### src/rtl/hbus_arb_if.sv
// Hart-side and memory-side bus bundle for the shared memory-bus arbiter.
// The arbiter uses the master modport; the hart/memory environment uses slave.
interface hbus_arb_if #(
  parameter int N_HART = 2,
  parameter int LINE_W = 128
);
  // Hart side
  logic [N_HART*64-1:0]     h_addr;
  logic [N_HART-1:0]        h_rd;
  logic [N_HART-1:0]        h_wr;
  logic [N_HART*LINE_W-1:0] h_data_out;
  logic [LINE_W-1:0]        h_data_in;
  logic [N_HART-1:0]        h_dv;
  logic [63:0]              h_inv_addr;
  logic [N_HART-1:0]        h_inv;
  logic [N_HART-1:0]        h_amo_req;
  logic [N_HART-1:0]        h_amo_ack;
  // Memory side
  logic [63:0]              m_addr;
  logic                     m_rd;
  logic                     m_wr;
  logic [LINE_W-1:0]        m_data_out;
  logic [LINE_W-1:0]        m_data_in;
  logic                     m_dv;

  modport master (
    input  h_addr, h_rd, h_wr, h_data_out, h_amo_req, m_data_in, m_dv,
    output h_data_in, h_dv, h_inv_addr, h_inv, h_amo_ack,
           m_addr, m_rd, m_wr, m_data_out
  );

  modport slave (
    output h_addr, h_rd, h_wr, h_data_out, h_amo_req, m_data_in, m_dv,
    input  h_data_in, h_dv, h_inv_addr, h_inv, h_amo_ack,
           m_addr, m_rd, m_wr, m_data_out
  );
endinterface

### src/rtl/hbus_arb.sv
// Shared memory-bus arbiter: serialises hart line transactions round-robin
// onto one memory port, owns the global AMO lock and broadcasts a
// write-invalidate to all other harts after every write.
module hbus_arb #(
  parameter int N_HART = 2,
  parameter int LINE_W = 128
) (
  input  logic       clk,
  input  logic       rst,
  hbus_arb_if.master bus
);

  localparam int IW = (N_HART > 1) ? $clog2(N_HART) : 1;

  localparam logic [1:0] S_IDLE = 2'd0;
  localparam logic [1:0] S_RD   = 2'd1;
  localparam logic [1:0] S_WR   = 2'd2;
  localparam logic [1:0] S_DONE = 2'd3;

  logic [1:0]        state_q, state_d;
  logic [IW-1:0]     rr_ptr_q, rr_ptr_d;
  logic [IW-1:0]     gnt_q, gnt_d;
  logic              is_wr_q, is_wr_d;
  logic [63:0]       addr_q, addr_d;
  logic [LINE_W-1:0] wdata_q, wdata_d;
  logic [LINE_W-1:0] rdata_q, rdata_d;
  logic              lock_vld_q, lock_vld_d;
  logic [IW-1:0]     lock_own_q, lock_own_d;

  logic [N_HART-1:0] elig;
  logic              pick_vld;
  logic [IW-1:0]     pick_idx;
  logic [63:0]       addr_sel;
  logic [LINE_W-1:0] wdata_sel;
  logic              wr_sel;
  logic              amo_any;
  logic [IW-1:0]     amo_idx;

  // Per-hart eligibility and per-hart response strobes
  for (genvar gi = 0; gi < N_HART; gi++) begin : g_hart
    assign elig[gi] = (bus.h_rd[gi] | bus.h_wr[gi]) &
                      (~lock_vld_q | (lock_own_q == IW'(gi)));
    assign bus.h_dv[gi]      = (state_q == S_DONE) && (gnt_q == IW'(gi));
    assign bus.h_inv[gi]     = (state_q == S_DONE) && is_wr_q && (gnt_q != IW'(gi));
    assign bus.h_amo_ack[gi] = lock_vld_q && (lock_own_q == IW'(gi));
  end

  assign bus.m_rd       = (state_q == S_RD);
  assign bus.m_wr       = (state_q == S_WR);
  assign bus.m_addr     = addr_q;
  assign bus.m_data_out = wdata_q;
  assign bus.h_data_in  = rdata_q;
  assign bus.h_inv_addr = addr_q;

  // Round-robin pick: first eligible at or above rr_ptr, else wrap to the lowest
  always_comb begin
    pick_vld = 1'b0;
    pick_idx = '0;
    for (int i = 0; i < N_HART; i++) begin
      if (!pick_vld && elig[i] && (IW'(i) >= rr_ptr_q)) begin
        pick_vld = 1'b1;
        pick_idx = IW'(i);
      end
    end
    for (int i = 0; i < N_HART; i++) begin
      if (!pick_vld && elig[i]) begin
        pick_vld = 1'b1;
        pick_idx = IW'(i);
      end
    end
  end

  // Select the picked hart's address, write data and write flag
  always_comb begin
    addr_sel  = '0;
    wdata_sel = '0;
    wr_sel    = 1'b0;
    for (int i = 0; i < N_HART; i++) begin
      if (pick_idx == IW'(i)) begin
        addr_sel  = bus.h_addr[64*i +: 64];
        wdata_sel = bus.h_data_out[LINE_W*i +: LINE_W];
        wr_sel    = bus.h_wr[i];
      end
    end
  end

  // Lowest-index AMO requester
  always_comb begin
    amo_any = 1'b0;
    amo_idx = '0;
    for (int i = N_HART - 1; i >= 0; i--) begin
      if (bus.h_amo_req[i]) begin
        amo_any = 1'b1;
        amo_idx = IW'(i);
      end
    end
  end

  // AMO lock: release takes one cycle, a new grant needs the lock already free
  always_comb begin
    lock_vld_d = lock_vld_q;
    lock_own_d = lock_own_q;
    if (lock_vld_q) begin
      if (!bus.h_amo_req[lock_own_q]) lock_vld_d = 1'b0;
    end else if (amo_any) begin
      lock_vld_d = 1'b1;
      lock_own_d = amo_idx;
    end
  end

  // Bus FSM next state; grant and latches stay fixed for the whole transaction
  always_comb begin
    state_d  = state_q;
    rr_ptr_d = rr_ptr_q;
    gnt_d    = gnt_q;
    is_wr_d  = is_wr_q;
    addr_d   = addr_q;
    wdata_d  = wdata_q;
    rdata_d  = rdata_q;
    case (state_q)
      S_IDLE: begin
        if (pick_vld) begin
          gnt_d   = pick_idx;
          addr_d  = addr_sel;
          wdata_d = wdata_sel;
          is_wr_d = wr_sel;
          state_d = wr_sel ? S_WR : S_RD;
        end
      end
      S_RD: begin
        if (bus.m_dv) begin
          rdata_d = bus.m_data_in;
          state_d = S_DONE;
        end
      end
      S_WR: begin
        if (bus.m_dv) state_d = S_DONE;
      end
      S_DONE: begin
        rr_ptr_d = (gnt_q == IW'(N_HART - 1)) ? '0 : gnt_q + IW'(1);
        state_d  = S_IDLE;
      end
      default: state_d = S_IDLE;
    endcase
  end

  // State registers with synchronous reset
  always_ff @(posedge clk) begin
    if (rst) begin
      state_q    <= S_IDLE;
      rr_ptr_q   <= '0;
      gnt_q      <= '0;
      is_wr_q    <= 1'b0;
      addr_q     <= '0;
      wdata_q    <= '0;
      rdata_q    <= '0;
      lock_vld_q <= 1'b0;
      lock_own_q <= '0;
    end else begin
      state_q    <= state_d;
      rr_ptr_q   <= rr_ptr_d;
      gnt_q      <= gnt_d;
      is_wr_q    <= is_wr_d;
      addr_q     <= addr_d;
      wdata_q    <= wdata_d;
      rdata_q    <= rdata_d;
      lock_vld_q <= lock_vld_d;
      lock_own_q <= lock_own_d;
    end
  end

endmodule

### src/flat_wrapper.sv
// flat-port wrapper written by rule: the top's interface ports become plain ports
module hbus_arb_flat 
#(
  parameter int N_HART = 2,
  parameter int LINE_W = 128
)
  (clk, rst, bus_h_addr, bus_h_rd, bus_h_wr, bus_h_data_out, bus_h_amo_req, bus_m_data_in, bus_m_dv, bus_h_data_in, bus_h_dv, bus_h_inv_addr, bus_h_inv, bus_h_amo_ack, bus_m_addr, bus_m_rd, bus_m_wr, bus_m_data_out);
  hbus_arb_if #(.N_HART(N_HART), .LINE_W(LINE_W)) bus_i ();
  input  logic clk;
  input  logic rst;
  input wire logic [$bits(bus_i.h_addr)-1:0] bus_h_addr;
  input wire logic [$bits(bus_i.h_rd)-1:0] bus_h_rd;
  input wire logic [$bits(bus_i.h_wr)-1:0] bus_h_wr;
  input wire logic [$bits(bus_i.h_data_out)-1:0] bus_h_data_out;
  input wire logic [$bits(bus_i.h_amo_req)-1:0] bus_h_amo_req;
  input wire logic [$bits(bus_i.m_data_in)-1:0] bus_m_data_in;
  input wire logic [$bits(bus_i.m_dv)-1:0] bus_m_dv;
  output wire logic [$bits(bus_i.h_data_in)-1:0] bus_h_data_in;
  output wire logic [$bits(bus_i.h_dv)-1:0] bus_h_dv;
  output wire logic [$bits(bus_i.h_inv_addr)-1:0] bus_h_inv_addr;
  output wire logic [$bits(bus_i.h_inv)-1:0] bus_h_inv;
  output wire logic [$bits(bus_i.h_amo_ack)-1:0] bus_h_amo_ack;
  output wire logic [$bits(bus_i.m_addr)-1:0] bus_m_addr;
  output wire logic [$bits(bus_i.m_rd)-1:0] bus_m_rd;
  output wire logic [$bits(bus_i.m_wr)-1:0] bus_m_wr;
  output wire logic [$bits(bus_i.m_data_out)-1:0] bus_m_data_out;
  assign bus_i.h_addr = bus_h_addr;
  assign bus_i.h_rd = bus_h_rd;
  assign bus_i.h_wr = bus_h_wr;
  assign bus_i.h_data_out = bus_h_data_out;
  assign bus_i.h_amo_req = bus_h_amo_req;
  assign bus_i.m_data_in = bus_m_data_in;
  assign bus_i.m_dv = bus_m_dv;
  assign bus_h_data_in = bus_i.h_data_in;
  assign bus_h_dv = bus_i.h_dv;
  assign bus_h_inv_addr = bus_i.h_inv_addr;
  assign bus_h_inv = bus_i.h_inv;
  assign bus_h_amo_ack = bus_i.h_amo_ack;
  assign bus_m_addr = bus_i.m_addr;
  assign bus_m_rd = bus_i.m_rd;
  assign bus_m_wr = bus_i.m_wr;
  assign bus_m_data_out = bus_i.m_data_out;
  hbus_arb #(.N_HART(N_HART), .LINE_W(LINE_W)) u_core (.clk(clk), .rst(rst), .bus(bus_i));
endmodule
### config.mk
export PLATFORM = asap7
export DESIGN_NAME = hbus_arb_flat
export DESIGN_NICKNAME = d
export VERILOG_FILES = /design/src/rtl/hbus_arb_if.sv /design/src/rtl/hbus_arb.sv /design/src/flat_wrapper.sv
export SDC_FILE = /design/constraint.sdc
export NUM_CORES = 1
export LEC_CHECK = 0
export BUFFER_PORTS_ARGS = -buffer_cell BUFx2_ASAP7_75t_R
export CAP_MARGIN = 15
export CORE_AREA = 1 1 30.1 30.3
export CORNER = TC
export DETAILED_ROUTE_END_ITERATION = 7
export DIE_AREA = 0 0 31.1 31.3
export PLACE_DENSITY = 0.64
export SLEW_MARGIN = 5
export SYNTH_ARGS = -nofsm -noshare
export SYNTH_HDL_FRONTEND = slang
export SYNTH_SLANG_ARGS = --single-unit
### constraint.sdc
# times in ps, capacitances in fF
create_clock -name clk -period 610 [get_ports clk]
set_input_delay 61 -clock clk [delete_from_list [all_inputs] [get_ports clk]]
set_output_delay 61 -clock clk [all_outputs]
set_load 1 [all_outputs]
==> results of run 1 <==
[power groups by stage]
| stage | Combinational (mW) | Sequential (mW) | Clock (mW) |
|---|---|---|---|
| final | 1.12 | 0.961 | 0.525 |
| after global routing | 1.17 | 0.966 | 0.550 |
| after CTS | 1.12 | 0.962 | 0.533 |
| after detailed placement | 1.10 | 0.985 | 0 |
| after global placement | 1.10 | 0.984 | 0 |
| after floorplan | 0.784 | 0.980 | 0 |
[per-layer routing]
| metal | vias up | routed length [um] | global-route usage |
|---|---|---|---|
| M7 | - | 0 | 0 |
| M6 | 0 | 3 | 0 |
| M5 | 10 | 717 | 0.0440 |
| M4 | 530 | 1220 | 0.0566 |
| M3 | 1755 | 3320 | 0.167 |
| M2 | 10700 | 2870 | 0.199 |
| M1 | 8027 | - | - |
[synthesized netlist by cell type (all sizes together)]
master | instances | area (sq um)
NAND2 | 3 | 0.262
INV | 332 | 14.5
AOI221 | 1 | 0.204
AO221 | 2 | 0.306
NAND3 | 1 | 0.160
AOI21 | 4 | 0.467
OR4 | 3 | 0.306
DFFHQN | 327 | 95.4
NOR2 | 4 | 0.350
OR3 | 193 | 16.9
OA211 | 322 | 37.6
OA21 | 4 | 0.408
AND3 | 3 | 0.262
BUF | 228 | 18.1
AO32 | 2 | 0.233
AO21 | 129 | 11.3
AND2 | 389 | 34.0
AO22 | 1 | 0.146
[how the worst min path moves through the flow]
stage | from | end | slack [ps] | cells past startpoint
2_1_floorplan | rst | u_core.state_q[0] | 56 | 1
3_3_place_gp | u_core.bus.m_data_out[25] | u_core.bus.m_data_out[25] | 75 | 2
3_5_place_dp | u_core.bus.m_data_out[35] | u_core.bus.m_data_out[35] | 75 | 2
4_1_cts | rst | u_core.state_q[1] | 4 | 3
5_1_grt | rst | u_core.state_q[0] | 3 | 3
6_report | rst | u_core.state_q[1] | 9 | 3
[worst max-delay path: cells and delay by family (launching register included)]
kind | cells | cell delay (ps)
AOI/OAI and AO/OA | 3 | 170
and+or+nand+nor | 2 | 82
DFF | 1 | 75
buffers and inverters | 1 | 53
[layout make-up]
type	instances	area (sq um)
Timing Repair Buffer	1071	79.5
Sequential cell	327	95.4
Inverter	332	14.6
Tap cell	271	7.90
Clock inverter	3	0.496
Fill cell	3977	538
Multi-Input combinational cell	1061	103
Clock buffer	33	8.34
[layout by cell type, fill, tap and decap left out, types with 2 or more instances in the layout]
cell type and n:
AO32x1 2, BUFx8 3, AND2x2 389, OR4x1 3, NOR2x1 4, NAND2x1 3
DFFHQNx1 327, INVx1 331, OA21x2 4, BUFx16f 18, BUFx4f 7, OR3x1 193
AO21x1 129, BUFx10 7, BUFx6f 5, OA211x2 322, BUFx24 2, AOI21x1 4
AND3x1 3, BUFx3 19, BUFx2 1043
[kinds of logic after synthesis]
logic type	Yosys count	share of synthesized area
compound gates	465	0.219
simple gates	596	0.226
buf+inv	560	0.141
flops	327	0.413
[sequential cells by signal, summed over array words and instances, names as in the netlist]
register	flops
u_core.bus.h_data_in	128
u_core.bus.m_data_out	128
u_core.bus.h_inv_addr	64
u_core.state_q	2
u_core.gnt_q	1
u_core.is_wr_q	1
u_core.lock_own_q	1
u_core.lock_vld_q	1
u_core.rr_ptr_q	1
==> results.ini, run 1 <==
[synth]
synth_nets=2469
synth.ff_latch_count=327
postSynthCellCount=1948
synth.distinct_cells=21
synth_warnings=1
syn_area_sq_um=231
syn-mean-instance-area_sq_um=0.118
synth_sequential_area_ratio=0.413

[die]
floorplan.initialDensity=0.272
core_region_area_sq_um=847
die_h_um=31.3
die_w_um=31.1
die-area_sq_um=973
boundaryPins=913
core.rowCount=108

[sta]
final.setup.tns_ps=0
fin_hold_viols=0
worst_case_hold_slack_ps=9.02
worst_slew_margin_rel=0.163
rsz_0062_raised_after_global_routing=false
maxSlewViolCount=0
transition_time_of_the_tightest_slew_check_pin_ps=268
final_min_period_over_clock_period=0.740
clock_period_minus_worst_slack_ps=452
post-route-worst-setup-slack_ps=158
fmaxAchievable_mhz=2210
report.final.setup_viol=0
final.setup_skew_ps=6.57

[global_routing]
grtUsageTotal=0.0940
first_global_vias=19000
grt_max_degree=107
globalRoute.totalOverflow=0
wire_length_of_the_first_global_routing_pass_mm=11.5

[critical_path]
arrival_ps=532
slowest_delay_ps=78
critPathLaunchType=register
required_time_at_the_worst_slack_endpoint_ps=691
critical_path_class=register to register
reg2reg_depth=6
critical_path.reg2reg.endpoint=u_core.bus.h_inv_addr[9]
timing.critical_path.mode_cell=OA211x2
timing.critical_path.from=u_core.lock_vld_q
reg2reg_from=u_core.lock_vld_q
worstPathCellList=OA211x2 > AO221x2 > BUFx10 > AND2x2 > OR3x1 > OA211x2
endpoint_kind=register
ff_to_ff_setup_slack_ps=158
critical_path_peak_fanout=67
cpMaxStageDelayCell=AO221x2
endpoint=u_core.bus.h_inv_addr[9]

[run_status]
status=complete, no violations

[finish]
layout.cells.non_filler=3098
final_nets=3334
area_growth_pct=33.9
antenna-diode-count=0
post_route_cells_drive_above_1_share=0.646
postLayoutCellArea_sq_um=309
fin_util=0.365

[power]
power_switching_share=0.312
power.combinational.fraction=0.429
powerDensity_mw_per_mm2=8420
peakVddDrop_mv=2.90
net_sw_power_mw=0.812
power.leakage_nw=288
internal_power_mw=1.79
power_frac_seq=0.369
fin_total_pwr_mw=2.60
clock_power_share=0.202

[route]
route.antenna.remaining_nets=0
overall_via_count_from_detail_route=21000
viasPerCell=6.78
avgRoutedWirePerCell_um=2.62
router_iterations_before_antenna_repair=4
wirelength_mm=8.13
post-route-drc-count=0
starting_drt_drc_count=481

[cts]
clkSinkCount=327
clk_path_buf_depth=3
cts_resized=0
clk_pin_slew_ps=17
cts_setup_buffers=0
htreeDepth=1
tritoncts=done
cts_hold_repair.buffers=130
cts_root_buf=BUFx8
worstSkewPairLatency_ps=90
cts_made_buffers=20

[place]
dp_slack_ps=202
detailedPlacementHpwl_mm=6.08
buffer_ports.inserted=912
dp.cells=2932
globalplace.congestion=0.613
place_area_sq_um=291

[worst_hold_path]
min-delay-path-class=primary input to register

[job]
drv.max_cap_violation_count=0

No activity file was read; power rests on OpenSTA's default activity.
==> run 2: changes to the inputs <==
--- a/config.mk
+++ b/config.mk
@@ -5,13 +5,14 @@
 export SDC_FILE = /design/constraint.sdc
 export NUM_CORES = 1
 export LEC_CHECK = 0
+export ABC_AREA = 1
 export BUFFER_PORTS_ARGS = -buffer_cell BUFx2_ASAP7_75t_R
 export CAP_MARGIN = 15
 export CORE_AREA = 1 1 30.1 30.3
 export CORNER = TC
 export DETAILED_ROUTE_END_ITERATION = 7
 export DIE_AREA = 0 0 31.1 31.3
-export PLACE_DENSITY = 0.64
+export PLACE_DENSITY = 0.66
 export SLEW_MARGIN = 5
 export SYNTH_ARGS = -nofsm -noshare
 export SYNTH_HDL_FRONTEND = slang
==> constraint.sdc (replaced) <==
# times in ps, capacitances in fF
create_clock -name clk -period 420 [get_ports clk]
set_input_delay 42 -clock clk [delete_from_list [all_inputs] [get_ports clk]]
set_output_delay 42 -clock clk [all_outputs]
set_load 1 [all_outputs]
==> run 2 against run 1 <==
- core utilization is 9.2 points higher
- highest routed layer is now M7
- clock-buffer cell count down 3
- worst hold slack lost 7.9 ps
- largest power group unchanged
- critical endpoint is now bus_m_rd
- combinational power up 86%
- cell count grew 31%
==> results.ini, run 2 <==
[route]
dr.max_layer_used=M7
viasPerCell=6.57  ; -3.1%
wirelength_mm=9.54  ; +17%
m4_wirelength_mm=1.62  ; +33%
routed_wl_m3_mm=4.37  ; +32%
route.antenna.remaining_nets=0  ; unchanged
starting_drt_drc_count=547  ; +14%
wl_m2_mm=2.95  ; +2.8%
post-route-drc-count=0  ; unchanged
avgRoutedWirePerCell_um=2.35  ; -10%
router_iterations_before_antenna_repair=4  ; unchanged
overall_via_count_from_detail_route=26600  ; +27%

[synth]
synth.distinct_cells=26  ; +24%
top_cells_by_count_synth=389 x AOI21x1, 331 x INVx1, 327 x DFFHQNx1, 197 x NAND2x1, 195 x AO21x1
synth_sequential_area_ratio=0.388  ; -0.0249
synth_top_area_cell=DFFHQNx1
synth_warnings=1  ; unchanged
post-synth-top-area-fraction=0.388  ; -0.0249
yosys-top-cells-area=DFFHQNx1 39%, AOI21x1 18%, NAND2x1 7.0%, AO21x1 6.9%, OA211x2 6.1%
synth_nets=2493  ; +0.97%
synth.ff_latch_count=327  ; unchanged
postSynth.asyncResetShare=0  ; unchanged
synth-main-ff-cell=DFFHQNx1
postSynthCellCount=1972  ; +1.2%
synth_most_common_cell=AOI21x1
syn_area_sq_um=246  ; +6.4%
syn-mean-instance-area_sq_um=0.125  ; +5.1%

[place]
buffer_ports.inserted=912  ; unchanged
dp_slack_ps=74.5  ; -127 ps
globalplace.congestion=0.638  ; +4.1%
detailedPlacementHpwl_mm=6.28  ; +3.3%
dp.cells=2958  ; +0.89%
place_area_sq_um=301  ; +3.5%

[run_status]
status=complete, no violations

[critical_path]
critical_path_class=register to output pin
required_time_at_the_worst_slack_endpoint_ps=378  ; -313 ps
arrival_ps=351  ; -181 ps
worstPathCellList=BUFx3 > NOR2x1 > BUFx2
cpMaxStageDelayCell=BUFx3
endpoint_kind=output pin
crit_family=buffers and inverters
cp_num_buf_inv=2  ; +1
critPathLaunchType=register
slowest_delay_ps=73  ; -5 ps
ff_to_ff_setup_slack_ps=29  ; -129 ps
critical_path_peak_fanout=67  ; unchanged

[cts]
worstSkewPairLatency_ps=93  ; +3 ps
clkSinkCount=327  ; unchanged
tritoncts=done
htreeDepth=1  ; unchanged
clk_path_buf_depth=3  ; unchanged
cts_resized=0  ; unchanged
cts_root_buf=BUFx8
clk_pin_slew_ps=18  ; about the same
cts_made_buffers=21  ; +5.0%

[power]
fin_total_pwr_mw=4.29  ; +65%
net_sw_power_mw=1.56  ; +91%
power.combinational.fraction=0.484  ; +0.055
powerDensity_mw_per_mm2=11100  ; +32%
power_frac_seq=0.340  ; -0.029
power.leakage_nw=343  ; +19%
peakVddDrop_mv=3.81  ; +31%
internal_power_mw=2.74  ; +53%
clock_power_share=0.176  ; -0.026
power_switching_share=0.362  ; +0.0500

[finish]
num-fill-cells=3643  ; -8.4%
fin_util=0.457  ; +0.0922
commonest_cells_after_routing_fill_and_taps_aside=1,976 x BUFx2, 389 x AOI21x1, 328 x INVx1
antenna-diode-count=0  ; unchanged
final_nets=4294  ; +29%
layout.cells.non_filler=4057  ; +31%
postLayoutCellArea_sq_um=387  ; +25%
layout.cells.most_common=BUFx2
post_route_cells_drive_above_1_share=0.583  ; -0.0629
area_growth_pct=57.6

[sta]
worst_slew_margin_rel=0.227  ; +0.0639
rsz_0062_raised_after_global_routing=false
final.setup_skew_ps=7.69  ; +1.12 ps
post-route-worst-setup-slack_ps=27.0  ; -131 ps
report.final.setup_viol=0  ; unchanged
fmaxAchievable_mhz=2540
worst_case_hold_slack_ps=1.11  ; -7.91 ps
fin_hold_viols=0  ; unchanged
final_min_period_over_clock_period=0.936
maxSlewViolCount=0  ; unchanged
clock_period_minus_worst_slack_ps=393
transition_time_of_the_tightest_slew_check_pin_ps=248  ; -20.5 ps
final.setup.tns_ps=0  ; unchanged

[die]
floorplan.initialDensity=0.290  ; +0.0175
die_w_um=31.1  ; unchanged
die-area_sq_um=973  ; unchanged
die_h_um=31.3  ; unchanged
core.rowCount=108  ; unchanged
boundaryPins=913  ; unchanged
core_region_area_sq_um=847  ; unchanged

[global_routing]
first_global_vias=22800  ; +20%
globalRoute.totalOverflow=0  ; unchanged
grtUsageTotal=0.102  ; +0.00810
wire_length_of_the_first_global_routing_pass_mm=12.6  ; +10%
grt_max_degree=129  ; +21%

[job]
drv.max_cap_violation_count=0  ; unchanged

[worst_hold_path]
min-delay-path-class=primary input to register

run 2: cell types whose count changed after synthesis, sizes merged, moves of 3 or more:
| cell | previous run | this run |
|---|---|---|
| OR3 | 193 | 2 |
| AND2 | 389 | 7 |
| OA211 | 322 | 129 |
| NAND2 | 3 | 200 |
| OR4 | 3 | 128 |
| OA21 | 4 | 1 |
| BUF | 228 | 242 |
| AO21 | 129 | 195 |
| NOR2 | 4 | 8 |
| OAI21 | 0 | 3 |
| AOI21 | 4 | 389 |
run 2: logic make-up after synthesis:
kind of cell | count (synthesis) | synth area share
AO/OA/AOI/OAI | 719 | 0.319
buffers and inverters | 576 | 0.159
flip-flops | 327 | 0.388
AND/OR/NAND/NOR | 350 | 0.134
run 2: timing repair:
item / in CTS / in global routing
endpoints found under the hold margin: 323 / 320
hold buffers: 602 / 461
setup buffers: 0 / 0
run 2: worst reg2reg max path, delay by kind of cell (launching register included):
family	cells	stage delay [ps]
buffers and inverters	3	106
AOI/OAI and AO/OA	1	11
DFF	1	70
and+or+nand+nor	5	188
run 2: path summary, 6_finish.rpt:
path / from / endpoint / depth (start not counted)
max: u_core.state_q[0] / bus_m_rd / 3
min: bus_h_addr[87] / u_core.bus.h_inv_addr[23] / 5
max reg2reg: u_core.lock_own_q / u_core.bus.m_data_out[0] / 9
min reg2reg: u_core.is_wr_q / u_core.is_wr_q / 2
run 2: final cells by class:
class / count / area, sq um / area share
clock buffers: 30 / 7.84 / 0.0203
multi-input cells: 1069 / 111 / 0.287
clock inverters: 6 / 0.787 / 0.00203
well taps: 271 / 7.90 / 0.0204
flip-flops and latches: 327 / 95.4 / 0.246
inverters: 334 / 14.8 / 0.0383
repair buffers: 2020 / 149 / 0.385
run 2: power by group through the flow:
stage,sequential [mW],combinational [mW],clock [mW]
floorplan,1.47,1.25,0
global route,1.47,2.17,0.787
global placement,1.49,1.63,0
detailed placement,1.49,1.63,0
CTS,1.46,1.93,0.763
finish,1.46,2.08,0.756
run 2: layer usage:
metal  track usage  vias to the layer above
M3           0.192                     2606
M4          0.0647                      514
M1               -                    10100
M5          0.0368                       10
M7               0                        -
M2           0.209                    13400
M6               0                        2
